===== config.mk =====
export PLATFORM = asap7
export DESIGN_NAME = exdata_cnt_bank
export DESIGN_NICKNAME = d
export VERILOG_FILES = /design/src/rtl/exdata_cnt_pkg.sv /design/src/rtl/exdata_cnt_ch.sv /design/src/rtl/exdata_cnt_bank.sv
export SDC_FILE = /design/constraint.sdc
export NUM_CORES = 1
export LEC_CHECK = 0
export CAP_MARGIN = 20
export CORE_MARGIN = 1.5
export CORE_UTILIZATION = 50
export CORNER = BC
export DETAILED_ROUTE_END_ITERATION = 8
export DONT_BUFFER_PORTS = 1
export HOLD_SLACK_MARGIN = 12.0
export PLACE_DENSITY = 0.67
export SLEW_MARGIN = 20
export SYNTH_ARGS = -nofsm -noshare
export SYNTH_HDL_FRONTEND = slang
export SYNTH_SLANG_ARGS = --single-unit

===== constraint.sdc =====
# times in ps, capacitances in fF
create_clock -name clk -period 1590 [get_ports clk]
set_input_delay 159 -clock clk [delete_from_list [all_inputs] [get_ports clk]]
set_output_delay 159 -clock clk [all_outputs]
set_load 0.5 [all_outputs]

===== src/rtl/exdata_cnt_pkg.sv =====
// Shared definitions for the exdata multi-channel counter bank.
// Contents:
//   SPILL_CNT_W  width of the spill counter
//   N_CH_DEF     default channel count
//   CNT_W_DEF    default counter/snapshot width
//   edge_t       classification of the live gate in the current cycle
//   classify_edge  maps (live, pre_live) onto edge_t
package exdata_cnt_pkg;

    localparam int SPILL_CNT_W = 16;
    localparam int N_CH_DEF    = 4;
    localparam int CNT_W_DEF   = 32;

    typedef enum logic [1:0] {
        EDGE_NONE = 2'd0,
        EDGE_RISE = 2'd1,
        EDGE_FALL = 2'd2
    } edge_t;

    function automatic edge_t classify_edge(input logic live, input logic pre_live);
        if (live && !pre_live) begin
            return EDGE_RISE;
        end
        if (!live && pre_live) begin
            return EDGE_FALL;
        end
        return EDGE_NONE;
    endfunction

endpackage


===== src/rtl/exdata_cnt_ch.sv =====
// One channel of the exdata counter bank: live counter, sticky overflow
// flag and end-of-spill snapshot register.
// Build option: EXDATA_CNT_SAT_EN defined -> counter saturates at all-ones,
// otherwise it wraps to zero. The overflow flag is set in both builds.
// Ports:
//   clk        system clock
//   rst        asynchronous active-high reset
//   edge_kind  live gate edge in this cycle (from the bank top)
//   live       spill gate level
//   in_bit     count enable for this channel
//   cnt        current counter value
//   ovf        overflow seen during the current spill
//   snap       counter value frozen at the last spill end
module exdata_cnt_ch
    import exdata_cnt_pkg::*;
#(
    parameter int CNT_W = CNT_W_DEF
) (
    input  logic             clk,
    input  logic             rst,
    input  edge_t            edge_kind,
    input  logic             live,
    input  logic             in_bit,
    output logic [CNT_W-1:0] cnt,
    output logic             ovf,
    output logic [CNT_W-1:0] snap
);

    logic [CNT_W-1:0] cnt_reg;
    logic             ovf_reg;
    logic [CNT_W-1:0] snap_reg;

    always_ff @(posedge clk or posedge rst) begin
        if (rst) begin
            cnt_reg  <= '0;
            ovf_reg  <= 1'b0;
            snap_reg <= '0;
        end else begin
            if (edge_kind == EDGE_RISE) begin
                // Spill start: clear and count the first pulse in the same cycle.
                cnt_reg <= {{(CNT_W-1){1'b0}}, in_bit};
                ovf_reg <= 1'b0;
            end else if (live && in_bit) begin
                if (&cnt_reg) begin
                    ovf_reg <= 1'b1;
`ifdef EXDATA_CNT_SAT_EN
                    cnt_reg <= cnt_reg;
`else
                    cnt_reg <= '0;
`endif
                end else begin
                    cnt_reg <= cnt_reg + 1'b1;
                end
            end
            // On the fall cycle live is already 0, so cnt_reg is stable here.
            if (edge_kind == EDGE_FALL) begin
                snap_reg <= cnt_reg;
            end
        end
    end

    assign cnt  = cnt_reg;
    assign ovf  = ovf_reg;
    assign snap = snap_reg;

endmodule


===== src/rtl/exdata_cnt_bank.sv =====
// Multi-channel per-spill event counter bank.
// Counts in[i] pulses while live is high, clears all channels at spill
// start (live rising edge) and freezes a per-channel snapshot at spill end
// (live falling edge). Snapshots are read back by channel index.
// Build option: EXDATA_CNT_SAT_EN (saturating counters; default wraps).
// Ports:
//   clk, rst    clock, asynchronous active-high reset
//   in          per-channel count enables
//   live        spill gate (level)
//   cnt         live counters, channel i at [i*CNT_W +: CNT_W]
//   snap_valid  one-cycle pulse after a snapshot update
//   spill_cnt   number of spill starts since reset (wraps)
//   ovf         per-channel overflow flags for the current spill
//   rd_sel      snapshot channel select
//   rd_data     registered snapshot of channel rd_sel (0 if out of range)
module exdata_cnt_bank
    import exdata_cnt_pkg::*;
#(
    parameter  int N_CH  = N_CH_DEF,
    parameter  int CNT_W = CNT_W_DEF,
    localparam int SEL_W = (N_CH > 1) ? $clog2(N_CH) : 1
) (
    input  logic                   clk,
    input  logic                   rst,
    input  logic [N_CH-1:0]        in,
    input  logic                   live,
    output logic [N_CH*CNT_W-1:0]  cnt,
    output logic                   snap_valid,
    output logic [SPILL_CNT_W-1:0] spill_cnt,
    output logic [N_CH-1:0]        ovf,
    input  logic [SEL_W-1:0]       rd_sel,
    output logic [CNT_W-1:0]       rd_data
);

    logic                   pre_live_reg;
    edge_t                  edge_kind;
    logic                   rd_in_range;
    logic [CNT_W-1:0]       cnt_arr  [N_CH];
    logic [CNT_W-1:0]       snap_arr [N_CH];
    logic [SPILL_CNT_W-1:0] spill_cnt_reg;
    logic                   snap_valid_reg;
    logic [CNT_W-1:0]       rd_data_reg;

    assign edge_kind   = classify_edge(live, pre_live_reg);
    assign rd_in_range = (32'(rd_sel) < 32'(N_CH));

    for (genvar gi = 0; gi < N_CH; gi++) begin : g_ch
        exdata_cnt_ch #(
            .CNT_W (CNT_W)
        ) u_ch (
            .clk       (clk),
            .rst       (rst),
            .edge_kind (edge_kind),
            .live      (live),
            .in_bit    (in[gi]),
            .cnt       (cnt_arr[gi]),
            .ovf       (ovf[gi]),
            .snap      (snap_arr[gi])
        );
        assign cnt[gi*CNT_W +: CNT_W] = cnt_arr[gi];
    end

    always_ff @(posedge clk or posedge rst) begin
        if (rst) begin
            pre_live_reg   <= 1'b0;
            spill_cnt_reg  <= '0;
            snap_valid_reg <= 1'b0;
            rd_data_reg    <= '0;
        end else begin
            pre_live_reg   <= live;
            snap_valid_reg <= (edge_kind == EDGE_FALL);
            if (edge_kind == EDGE_RISE) begin
                spill_cnt_reg <= spill_cnt_reg + 1'b1;
            end
            // On the fall cycle the snapshot is being written from cnt, so
            // read the counter directly; rd_data then matches the new
            // snapshot in the same cycle snap_valid is asserted.
            if (!rd_in_range) begin
                rd_data_reg <= '0;
            end else if (edge_kind == EDGE_FALL) begin
                rd_data_reg <= cnt_arr[rd_sel];
            end else begin
                rd_data_reg <= snap_arr[rd_sel];
            end
        end
    end

    assign spill_cnt  = spill_cnt_reg;
    assign snap_valid = snap_valid_reg;
    assign rd_data    = rd_data_reg;

endmodule

# ---- Word level (Yosys, flattened, before mapping)
# Index checks and enable logic that the tools add are counted.
dict set report word_totals {
  regBits 310
  output_inout_bits 181
}
dict set report classes {
  n_addsub 5
  order_cmp 1
  eq_ne 2
  mux 38
  bitwise 1
  n_reduce_logical 24
}
# op count
set op_table {}
lappend op_table {{32-bit two-way mux} 17}
lappend op_table {{32-bit by 1-bit adder with 32-bit output, second input constant} 4}
lappend op_table {{32-bit binary-select mux with 2-bit select} 2}
lappend op_table {{32-bit AND reduction} 4}
lappend op_table {{16-bit by 1-bit adder with 16-bit output, second input constant} 1}
lappend op_table {{2-bit nonzero test} 8}
lappend op_table {{1-bit two-way mux} 15}
lappend op_table {{2-bit two-way mux} 4}
lappend op_table {{2-bit AND reduction} 4}
lappend op_table {{1-bit logical AND} 6}
lappend op_table {{3-bit greater-or-equal comparator, second input constant} 1}
lappend op_table {{2-bit inverter with 3-bit output} 1}
lappend op_table {{2-bit by 1-bit equality test with 1-bit output, second input constant} 1}
lappend op_table {{2-bit equality test, second input constant} 1}
lappend op_table {{1-bit zero test} 2}

# ---- Logic depth before layout (Yosys ltp)
# Gate-level depths: netlist of the first run.
dict set report logic_depth {
  word_depth 9
  mapped_depth 7
}

# ---- Cells and area by module
# From an unflattened synthesis of the first run, not the netlist that was laid out.
dict set report unflattened {
  hier_cells 2017
  hier_area_um2 260.632
}
# mod instances cells_each area_per_inst_um2
set by_module_without_submodules {}
lappend by_module_without_submodules {exdata_cnt_ch 4 337 47.779}
lappend by_module_without_submodules {exdata_cnt_bank 1 669 69.517}

# ---- Least setup slack after synthesis of the first run
# OpenSTA, ideal clock, no wires.
dict set report synth_path {
  kind {input -> register}
  startpoint {input port live}
  endpoint {register g_ch[3].u_ch.cnt_reg[16]}
  t_arrival_ps 322.8
  t_required_ps 1575.4
  path_slack_ps 1252.6
  stages 6
  path_buffers 1
  path_cell_list {BUFx3 > OAI21x1 > OR4x1 > OR4x1 > XNOR2x2 > AND2x2}
}
dict set report synth_via {
  elab_chain_len 8
}
# element line
set synth_lines {}
lappend synth_lines {{from (decl)} exdata_cnt_bank.sv:26} ;# input logic live,
lappend synth_lines {{1-bit zero test} exdata_cnt_pkg.sv:24} ;# if (!live && pre_live) begin
lappend synth_lines {{1-bit logical AND} exdata_cnt_pkg.sv:24}
lappend synth_lines {{1-bit two-way mux (2 in a row)} exdata_cnt_pkg.sv:24}
lappend synth_lines {{2-bit two-way mux} exdata_cnt_pkg.sv:27} ;# return EDGE_NONE;
lappend synth_lines {{2-bit two-way mux} exdata_cnt_pkg.sv:24}
lappend synth_lines {{2-bit by 1-bit equality test with 1-bit output} exdata_cnt_ch.sv:39} ;# if (edge_kind == EDGE_RISE) begin
lappend synth_lines {{32-bit two-way mux / 2-bit nonzero test (equally long branches)} n/a}
lappend synth_lines {{to (signal assigned)} exdata_cnt_ch.sv:41} ;# cnt_reg <= {{(CNT_W-1){1'b0}}, in_bit};
lappend synth_lines {{to (signal assigned)} exdata_cnt_ch.sv:52} ;# cnt_reg <= cnt_reg + 1'b1;
lappend synth_lines {{to (decl)} exdata_cnt_ch.sv:29} ;# logic [CNT_W-1:0] cnt_reg;
# Several ways; a longest one is shown, not always the timed one. The select of a mux whose other input is x is not followed.
# A chain may end at the register's enable or synchronous reset.

# ---- Worst setup path after layout of the first run
dict set report layout_path {
  startpoint {input port rd_sel[0]}
  endpoint {register rd_data_reg[4], in the netlist rd_data[4]}
}
dict set report layout_via {
  elab_chain_len 5
}
# element line
set layout_lines {}
lappend layout_lines {{from (decl)} exdata_cnt_bank.sv:31} ;# input logic [SEL_W-1:0] rd_sel,
lappend layout_lines {{2-bit inverter with 3-bit output (not written as such) *} {exdata_cnt_bank.sv:81, exdata_cnt_bank.sv:83}}
lappend layout_lines {{32-bit binary-select mux with 2-bit select (on tied branches)} {exdata_cnt_bank.sv:83, exdata_cnt_bank.sv:81}}
lappend layout_lines {{32-bit two-way mux (on tied branches) (2 in a row)} {exdata_cnt_bank.sv:83, exdata_cnt_bank.sv:81}}
lappend layout_lines {{32-bit two-way mux *} exdata_cnt_bank.sv:80} ;# end else if (edge_kind == EDGE_FALL) begin
lappend layout_lines {{to (signal assigned)} exdata_cnt_bank.sv:81} ;# rd_data_reg <= cnt_arr[rd_sel];
lappend layout_lines {{to (signal assigned)} exdata_cnt_bank.sv:83} ;# rd_data_reg <= snap_arr[rd_sel];
lappend layout_lines {{to (decl)} exdata_cnt_bank.sv:42} ;# logic [CNT_W-1:0] rd_data_reg;
# Every way passes the cells marked *; elsewhere a longest branch is shown, timed or not. The select of a mux whose other input is x is not followed.

==> run summary, run 1 <==
The flow ran to the end, and the final reports show no timing, DRC or antenna violations. After synthesis the netlist holds a flip-flop and latch count of 310. The leakage power summed over all cells was 0.126 uW; the number of filler cells placed in the layout was 2554.

The run gives 14300 as the via count of the first global-routing pass. The worst path needs 427 ps of the cycle, external delays included. The tools report the final-report hold violation count as 0. The final period utilization came out at 0.268.

The tools report the clock buffer count from CTS as 18. The unique cell type count in the Yosys netlist was 28. Master cell of the clock root buffer: BUFx8. The proportion of synthesized chip area in sequential cells was 0.479; the power density normalized to cell area was 2330 nW/um^2.

The tools report the relative max-transition margin as 0.225. The global placer's final weighted congestion was 0.580. The clock drives 310 sinks.

The average instance in the mapped netlist occupies 0.141 um^2. The run gives 1737 as the cell count after synthesis. Among all flip-flop cells after synthesis, the most frequent one is DFFASRHQNx1.

Measured along the x axis, the die boundary spans 25.1 um. The worst register-to-register path ends at rd_data[2]. The global routing usage summed across all routing layers was 0.111; the final wirelength was 6090 um. The number of top-level pins is 190, and the post-synthesis cell area is 245 um^2. The initial standard-cell utilization of the core is 0.508. STA classifies the critical path startpoint as an input port. For the register-to-register setup slack, the log shows 1170 ps. Hold-critical path depth: 1. Yosys instantiated no cell more often than DFFASRHQNx1. After the last flow step, the layout net total stands at 1966. Entering global routing, the biggest net connects 153 pins. Using the TritonRoute via totals, the vias-per-cell ratio works out to 8.11. At the pin with the least slew margin, the transition time is 248 ps. Setup repair after global routing left no endpoint under its margin.

The die height was 25.1 um; the depth of the most critical reg-to-reg path was 5. The run gives 485 as the initial detailed-routing violation count. The first global-routing pass estimated 8910 um of wire.

In this run, post-CTS hold repair placed 0 buffers. The worst setup path is captured at a register. On the final layout, the worst clock skew is 7.69 ps. Derived from the worst setup path, the maximum achievable clock frequency is 2340 MHz. The first TritonRoute pass finished after 4 iterations. For this run, design rule violations remaining after detail routing come to 0. For the worst-skew pair, the clock arrives at the later sink with an insertion delay of 69 ps. Ranked by total cell area, the synthesized netlist is headed by DFFASRHQNx1 48%, NAND2x1 9.3%, OA21x2 6.9%. Count of warnings emitted by yosys: 1. The die covers 632 um^2. In this run the remaining antenna-violating nets after routing total 0. The worst-case IR drop observed on VDD is 1.46 mV. The final core area utilization was 0.547; the setup violation total in the final timing report was 0.

Buffer levels on the longest clock path: 3. After routing, the total negative slack on setup checks comes to 0 ps. The tool flagged a number of max-cap violations equal to 0. The count of antenna diodes in the layout came out at 0.

The commonest cells after synthesis are 310 x DFFASRHQNx1, 261 x NAND2x1, 218 x INVx1. Post-CTS timing repair inserted 0 buffers for setup. The proportion of layout cells with a drive suffix above 1 is 0.241.

The synthesized design spends more area on one cell type than any other, namely DFFASRHQNx1. For the number of max-slew violations in the final report, the log shows 0. The share of the synthesized area in the top cell type was 0.479. The path class of the lowest-slack min-delay path was reg -> reg. The floorplan has 81 rows. In this run the most critical hold path is launched from g_ch[1].u_ch.ovf.

Kind of critical path: in -> reg. Clock-pin slew was measured on the worst setup and hold paths at 12 ps. The deepest level of the CTS H-tree was 1. TritonCTS built the clock tree. For the required time of the worst setup path, the log shows 1649 ps. The tools report the startpoint of the most critical register-to-register path as pre_live_reg. In this run the worst path has a maximum fanout of 138. The share of flip-flops with an asynchronous set or reset came out at 1.00. The tools report the hold path endpoint as g_ch[1].u_ch.ovf.

The number of input and output port buffers inserted came out at 0. The total number of vias was 17300; the detail-routed net length per standard cell was 2.86 um. Relative to the synthesized area, the layout overhead comes to 7.78%.

Summed over all nets, the half-perimeter wirelength after detailed placement is 4410 um. In this run, post-CTS repair resized a total of 0 instances. The data arrival time of the worst path was 486 ps; the core footprint was 483 um^2.

The total overflow left after global routing is 0.
per-layer routing:
layer,wire length [um],part of all wire,GRT usage
M2,2250,0.37,0.282
M3,2660,0.44,0.199
M4,1010,0.17,0.0511
M5,160,0.026,0.0197
M6,0,0,0
M7,0,0,0
cell families after synthesis:
kind of cell	count (synthesis)	share of synthesized area
AO/OA/AOI/OAI	414	0.184
XOR/XNOR	45	0.0296
buffers and inverters	337	0.0744
flip-flops	310	0.479
other	1	0.000178
AND/OR/NAND/NOR	630	0.233
how the worst max path moves through the flow:
stage | depth (start not counted) | slack, ps | endpoint | start
final | 4 | 1163 | rd_data[4] | rd_sel[0]
after detailed placement | 5 | 1127 | g_ch[0].u_ch.snap[1] | live
after floorplan | 1 | 839 | g_ch[0].u_ch.cnt[0] | rst
after global placement | 5 | 1127 | g_ch[0].u_ch.snap[5] | live
after CTS | 5 | 1194 | g_ch[0].u_ch.snap[1] | live
after global routing | 5 | 1163 | rd_data[2] | live
layout by cell type (no fill, tap or decap), types with 6 or more instances in the layout:
cell type,count
OA211x2,111
OR4x1,59
XNOR2x2,42
OA21x2,165
BUFx16f,20
OR2x2,64
NAND2x1,260
AND3x1,68
OAI21x1,84
AOI21x1,6
OR3x1,100
DFFASRHQNx1,310
TIEHIx1,310
AO21x1,39
OR5x1,22
BUFx8,8
AND2x2,40
INVx1,215
NOR2x1,7
report_power, final:
part | switching, uW | internal (uW)
Sequential | 25.9 | 245
Combinational | 55.1 | 58.9
Clock | 105 | 127
Total | 186 | 431
worst max-delay path: stages:
cell and delay (ps):
INVx2 125, OA211x2 74, OR3x1 22, OA21x2 13
stage by stage:
stage / std cells / instance area (um^2) / hold WS, ps / setup slack [ps] / power [uW]
global placement: 2095 / 256 / 39.7 / 1127 / 386
floorplan: 2046 / 259 / 38.3 / 839 / 381
detailed placement: 2097 / 256 / 39.7 / 1127 / 388
finish: 2131 / 264 / 39.5 / 1163 / 617
CTS: 2129 / 264 / 40.0 / 1194 / 616
global route: 2131 / 264 / 41.1 / 1163 / 632
cell type report:
class	instances	area (um^2)	share of cell area
sequential	310	118	0.444
multi-input combinational	1089	110	0.415
tie	310	13.6	0.0513
inverter	218	9.59	0.0363
clock buffer	30	7.29	0.0276
tap	162	4.72	0.0179
timing repair buffer	10	1.92	0.00728
clock inverter	2	0.146	0.000551
Note: power is estimated with default switching activity, not from simulation.
==> run 2, diff against run 1 <==
clock period = 420 ps   (was 1590 ps; I/O delays follow)
==> run 2 against run 1 <==
Against the previous run:
- routed wire length rose by 0.76%
- clock skew fell by 0.50 ps
- worst setup slack got worse by 1100 ps
- global-route usage rose by 0.074 points
- highest routed layer unchanged
- via count rose by 0.63%
- register-to-register slack got worse by 1100 ps
- total power rose to 3.8 times the previous value
- critical path type is now reg -> reg
- clock-buffer cell count fell by 3
- largest cell class unchanged
==> run summary, run 2 (synthesis results as in run 1) <==
The run finished with clean final reports. Port buffering added 0 buffers. The worst setup path is launched from a register.

Traced cell by cell, the critical path runs through OR2x6, INVx2, BUFx3, OA21x2. In the detailed route, the total length drawn on M4 is 961 um. The tree is rooted in a BUFx8.

After detailed placement, the total cell area comes to 257 um^2. After routing, the total negative slack on setup checks comes to 0 ps. In this run the horizontal extent of the chip is 25.1 um. Counting the fill cells in the layout gives 2583. The clock share of power was 0.367; the switching share of power was 0.310. Cell internal power was estimated by the tool at 1600 uW. The logs give 0.192 for the combinational power share and 4400 um for the detailed-placement wirelength estimate.

The highest layer touched by signal routing is M5. The buffer levels on the longest clock path was 3; the final-report hold violation count was 0. The path class of the lowest-slack min-delay path was in -> reg. The maximum VDD drop was 6.49 mV; the wire length of the first global-routing pass was 8970 um.

The maximum clock frequency is 3210 MHz, and the global routing usage summed across all routing layers is 0.112. At the later pin of the worst-skew pair, clock insertion delay measures 68 ps. Power comes to 2320 uW. The proportion of layout cells with a drive suffix above 1 was 0.253; the layout net count was 1996. The final period utilization is 0.742.

TritonCTS sink count: 310. The count of nets left with antenna violations once routing finished came out at 0. Setup slack closes at 108 ps. The core region is 483 um^2.

In this run the worst path has a maximum fanout of 88. The count of standard-cell rows came out at 81. The area enclosed by the die boundary came out at 632 um^2. Dividing the detail-routed wire length by the instance count gives 2.84 um.

For the finished layout, the period the worst path requires is 312 ps. The run gives 0.508 as the initial standard-cell utilization of the core. Buffers inserted to repair hold after CTS numbered 24.

For this run the aggregate overflow at the end of global routing stands at 0. The number of iterations in the first detailed-routing pass came out at 4. The initial detailed-routing violation count is 487, and the depth of the most critical reg-to-reg path is 4.

The final route contains 17400 vias. Summing all multi-input logic gate instances after layout gives 110 um^2. For the number of max-slew violations in the final report, the log shows 0. The data arrival time of the worst path was 364 ps. The endpoint identified for the worst register-to-register timing path is rd_data[28].

After routing the design area is 266 um^2. The total of max-cap violations is 0, and the die height is 25.1 um. The required time of the worst setup path is 472 ps, and the setup slack at placement is 131 ps. The kind of critical path is reg -> reg. For the number of top-level pins, the log shows 190. In this run, post-CTS repair resized a total of 0 instances. Including well taps, the total number of placed cells is 2103. In this design, the stage delay of the slowest critical-path cell is 79 ps. The deepest level of the CTS H-tree came out at 1.

End point of the critical path: rd_data[28]. The run gives 18 as the clock buffer count from CTS. The top cell types in the final layout, fill and taps aside, are 310 x DFFASRHQNx1, 310 x TIEHIx1, 260 x NAND2x1. TritonCTS built the clock tree.

Between clock sinks in the finished design, the worst skew comes to 7.19 ps. The slew at the pin with the worst max-slew slack was 244 ps. In the routed design, unresolved DRC markers number 0.

The leakage power summed over all cells was 0.126 uW. Setup repair after global routing left no endpoint under its margin. The count of cells in the finished layout, fillers not included, comes to 2161. The relative max-transition margin is 0.236. The routed via count divided by cell count is 8.05. The worst register-to-register path begins at pre_live_reg. The run gives 2280 um as the routed length on M2. In this run the register-to-register setup slack is 108 ps. The run gives 0 as the setup violation total in the final timing report. The start point of the critical path was pre_live_reg. The run gives 14500 as the via count of the first global-routing pass. The largest individual stage delay along the critical path comes from the cell DFFASRHQNx1.

The sequential cells in the finished layout cover a total of 118 um^2. The sequential power share came out at 0.441. The post-CTS clock slew at the launch and capture registers of the worst setup and hold paths is 15 ps. STA classifies the critical path endpoint as a register. Power spread over the standard cell area amounts to 8730 nW/um^2.

Entering global routing, the biggest net connects 153 pins. Routability-driven placement finished with a final weighted congestion of 0.595. The tools report the switching power of the nets as 718 uW. Relative to the synthesized area, the layout overhead comes to 8.41%. The repair_antennas step left the layout with diodes totalling 0. The run gives 6130 um as the final wirelength. In the detailed route, the total length drawn on M3 is 2750 um. Post-CTS timing repair inserted 0 buffers for setup.
## run 2: cell types whose count changed in the layout (fill, tap and decap cells not counted)
| cell | delta |
|---|---|
| BUFx2 | +25 |
| BUFx3 | +4 |
| BUFx16f | -3 |
| INVx4 | +1 |
| BUFx8 | -3 |
| INVx6 | +1 |
| BUFx6f | +4 |
| INVx3 | +1 |
## run 2: area by class of cell
type	instances	area share
Tap cell	162	0.0178
Inverter	218	0.0362
Timing Repair Buffer	40	0.0140
Clock inverter	5	0.00143
Multi-Input combinational cell	1089	0.412
Sequential cell	310	0.442
Tie cell	310	0.0510
Clock buffer	27	0.0254
## run 2: worst max-delay path, delay by kind of cell, from the launching register on
family | cells | cell delay [ps]
AO/OA/AOI/OAI | 1 | 33
flip-flops | 1 | 79
buffers and inverters | 2 | 69
AND/OR/NAND/NOR | 1 | 52
## run 2: worst min path at each step
stage | start | end | depth (start not counted)
after global placement | live | pre_live_reg | 0
after CTS | rd_sel[0] | rd_data[1] | 4
after detailed placement | live | pre_live_reg | 0
after global routing | live | g_ch[1].u_ch.snap[9] | 3
final | rd_sel[0] | rd_data[1] | 4
after floorplan | live | pre_live_reg | 0
## run 2: power by group through the flow
stage	clock [uW]	combinational, uW	sequential, uW
floorplan	0	406	1030
global placement	0	418	1040
detailed placement	0	424	1040
CTS	855	434	1020
global route	887	467	1030
finish	853	445	1020
## run 2: per-layer routing
metal | vias to the layer above | track usage
M7 | - | 0
M6 | 0 | 0
M5 | 0 | 0.0154
M4 | 177 | 0.0529
M3 | 1324 | 0.205
M2 | 9921 | 0.281
M1 | 5965 | -
## run 2: metrics by stage
stage	utilization	hold slack, ps
after floorplan	-	32.0
after global placement	0.531	34.6
after detailed placement	0.531	34.7
after CTS	0.550	12.4
after global routing	0.551	12.8
final	0.551	11.8
==> run 3, diff against run 2 <==
ABC_AREA = 1   (was unset)
clock period = 310 ps   (was 420 ps; I/O delays follow)
==> run 3 against run 2 <==
Against the previous run:
- fmax rose by 5.8%
- utilization fell by 0.28 points
- clock skew fell by 1.1 ps
- first-iteration DRC count rose by 3.5%
- critical path type unchanged
==> run summary, run 3 <==
Data arrives at the worst endpoint at 345 ps. After synthesis, the cell types taking the most area are DFFASRHQNx1 44%, AO21x1 15%, NOR2x1 13%. Together, buffers and inverters on the worst path number 2. At the end of the flow, the number of nets in the layout was 2340.

The tools report the final-report hold violation count as 0. Nature of the critical path endpoint: a register. The routed layout has 19500 vias.

Maximum VDD drop: 4.57 mV. The die height is 26.2 um, and the routed via count divided by cell count is 7.75. The number of nets still failing antenna checks after routing was 0. After layout, the worst setup slack is 15.3 ps. Detailed placement ended at an HPWL of 5350 um. Of all nets on the critical path, the largest fanout is 126. The dominant cell by count in the synthesized netlist is AO21x1.

Setup repair after global routing left no endpoint under its margin. The tools report the M4 usage as 0.0470. The clock passes through at most 3 buffers. The global-route M3 utilization was 0.250.

The number of register bits inferred by synthesis was 310. After clock tree synthesis, the repair step resized 0 gates. The setup violation total in the final timing report came out at 0. In the routed design, unresolved DRC markers number 0. The signal on the critical path passes through BUFx3, NOR2x2, BUFx24, NOR2x1, AO21x1. For the pin with the worst max-slew slack, the measured transition is 301 ps.

The top cell types in the final layout, fill and taps aside, are 471 x AO21x1, 396 x NOR2x1, 310 x DFFASRHQNx1, 310 x TIEHIx1, 229 x INVx1. Setup total negative slack on the finished layout was measured at 0 ps. The tools report the post-route cell area as 291 um^2. The cell area reported after detailed placement is 281 um^2. The run gives 268 um^2 as the post-synthesis cell area. Critical path's top delay family: flip-flops. For the deepest level of the CTS H-tree, the log shows 1. Master cell of the clock root buffer: BUFx8.

Slowest library cell on the worst path: DFFASRHQNx1. Clock-pin slew was measured on the worst setup and hold paths at 15 ps. Timing analysis after detailed placement gives a worst setup slack of 77.9 ps. The share of the synthesized area in the top cell type was 0.438; the final wirelength was 7220 um.

The tools report the maximum clock frequency as 3390 MHz. The number of iterations in the first detailed-routing pass is 4. The wire length of the first global-routing pass is 10500 um, and the cell count after synthesis is 2062. Entering global routing, the biggest net connects 127 pins. The leading register cell type out of synthesis is DFFASRHQNx1. The clock net in this run drives a total of 310 sinks. From synthesis to final layout, the design area changed by 8.36%. The power density normalized to cell area is 9010 nW/um^2.

The relative max-transition margin was 0.0607. The logs give 0 for the number of max-slew violations in the final report and 6.08 ps for the clock tree skew after final layout. The mean area per synthesized cell is 0.130 um^2, and the final period utilization is 0.951. The worst-skew pair later-pin latency came out at 69 ps. TritonCTS built the clock tree.

The most heavily used metal layer in global routing was M2. The run gives 32 as the total of hold buffers inserted after clock tree synthesis. The path class of the lowest-slack min-delay path is in -> reg. The tools report the proportion of synthesized chip area in sequential cells as 0.438. The sum of overflow across all layers after global routing is 0, and the count of standard-cell rows is 85. The logs give 190 for the number of top-level pins and 684 um^2 for the area enclosed by the die boundary.

The tools report the global-route track usage on M2 as 0.286. The synthesized netlist contains 27 unique library cells. By count the netlist is led by 471 x AO21x1, 397 x NOR2x1, 310 x DFFASRHQNx1. The critical path is of the reg -> reg type. The flow ran to the end, and the final reports show no timing, DRC or antenna violations. The proportion of layout cells with a drive suffix above 1 came out at 0.0785.

The logs give 17000 for the via count of the first global-routing pass and 0.505 for the initial standard-cell utilization of the core. The time the worst path needs with I/O delays and setup was 295 ps. The global routing usage summed across all routing layers is 0.124. The tools report the total of max-cap violations as 0. The required time of the worst setup path was 361 ps; the largest stage delay on the critical path was 63 ps. In this run, the number of DRC markers left after iteration 0 of detailed routing was 504. The tools report the count of warnings emitted by yosys as 1.

At the end of routability-driven placement, the weighted congestion stood at 0.574. The clock buffer count from CTS was 18. The post-CTS setup buffer count is 0, and the count of antenna diodes in the layout is 0. The library cell used most frequently in the layout, excluding fill and tap cells, is AO21x1.

The leakage power summed over all cells is 0.127 uW, and the number of input and output port buffers inserted is 0. Dividing the detail-routed wire length by the instance count gives 2.87 um. After floorplanning, the core was sized to cover 530 um^2. The biggest area contributor in the post-synthesis netlist is DFFASRHQNx1. The die boundary width came out at 26.2 um. STA classifies the critical path startpoint as a register. The share of flip-flops with an asynchronous set or reset is 1.00.
==> run 3: cell types whose count changed after synthesis, moves of 58 or more <==
| cell | delta |
|---|---|
| AO21x1 | +432 |
| AOI21x1 | +79 |
| NAND2x1 | -58 |
| NOR2x1 | +390 |
| OA211x2 | -104 |
| OA21x2 | -137 |
| OR2x2 | -62 |
| OR3x1 | -99 |
==> run 3: worst min-delay path: stages <==
cell and delay [ps]:
AO21x1 14, AO21x1 17, NAND2x1 7, BUFx2 12, AO21x1 13
==> run 3: final timing paths <==
| check | start | to | slack (ps) | cells after the start |
|---|---|---|---|---|
| min in group asynchronous | rst | rd_data[27] | 19 | 6 |
| max in group asynchronous | rst | g_ch[1].u_ch.cnt[19] | 186 | 6 |
| hold / removal | rd_sel[1] | rd_data[15] | 16 | 5 |
| setup / recovery | pre_live_reg | g_ch[2].u_ch.snap[15] | 15 | 5 |
| hold reg to reg | spill_cnt[11] | spill_cnt[11] | 39 | 1 |
| setup reg to reg | pre_live_reg | g_ch[2].u_ch.snap[15] | 15 | 5 |
==> run 3: routing by layer <==
layer  wire (um)  part of all wire  vias up
M1             -                 -     6836
M2          2460              0.34    11000
M3          3460              0.48     1481
M4          1020              0.14      193
M5           279             0.039        0
M6             0                 0        0
M7             0                 0        -
==> run 3: power breakdown <==
group          internal, uW  switching (uW)
logic                   165             285
clock network           615             546
registers               961            44.8
==> run 3: layout make-up <==
cell class,count,area (um^2)
clock buffer,27,6.81
clock inverter,5,0.379
fill,2967,240
inverter,233,10.3
multi-input combinational,1401,132
sequential,310,118
tap,170,4.96
tie,310,13.6
timing repair buffer,57,5.32
==> run 3: cells by family after synthesis <==
logic type / Yosys count / synth area share
DFF: 310 / 0.438
xor gates and xnor gates: 10 / 0.00598
buffers and inverters: 350 / 0.0708
AOI/OAI and AO/OA: 631 / 0.222
and+or+nand+nor: 760 / 0.263
other: 1 / 0.000163
==> run 3: per-stage QoR <==
step	util	instances	hold WS [ps]	total power [uW]
2_1_floorplan	-	2371	21.0	1400
3_3_place_gp	0.530	2448	23.4	1440
3_5_place_dp	0.530	2448	23.7	1440
4_1_cts	0.548	2512	12.8	2620
5_1_grt	0.548	2513	13.9	2690
6_report	0.548	2513	15.6	2620
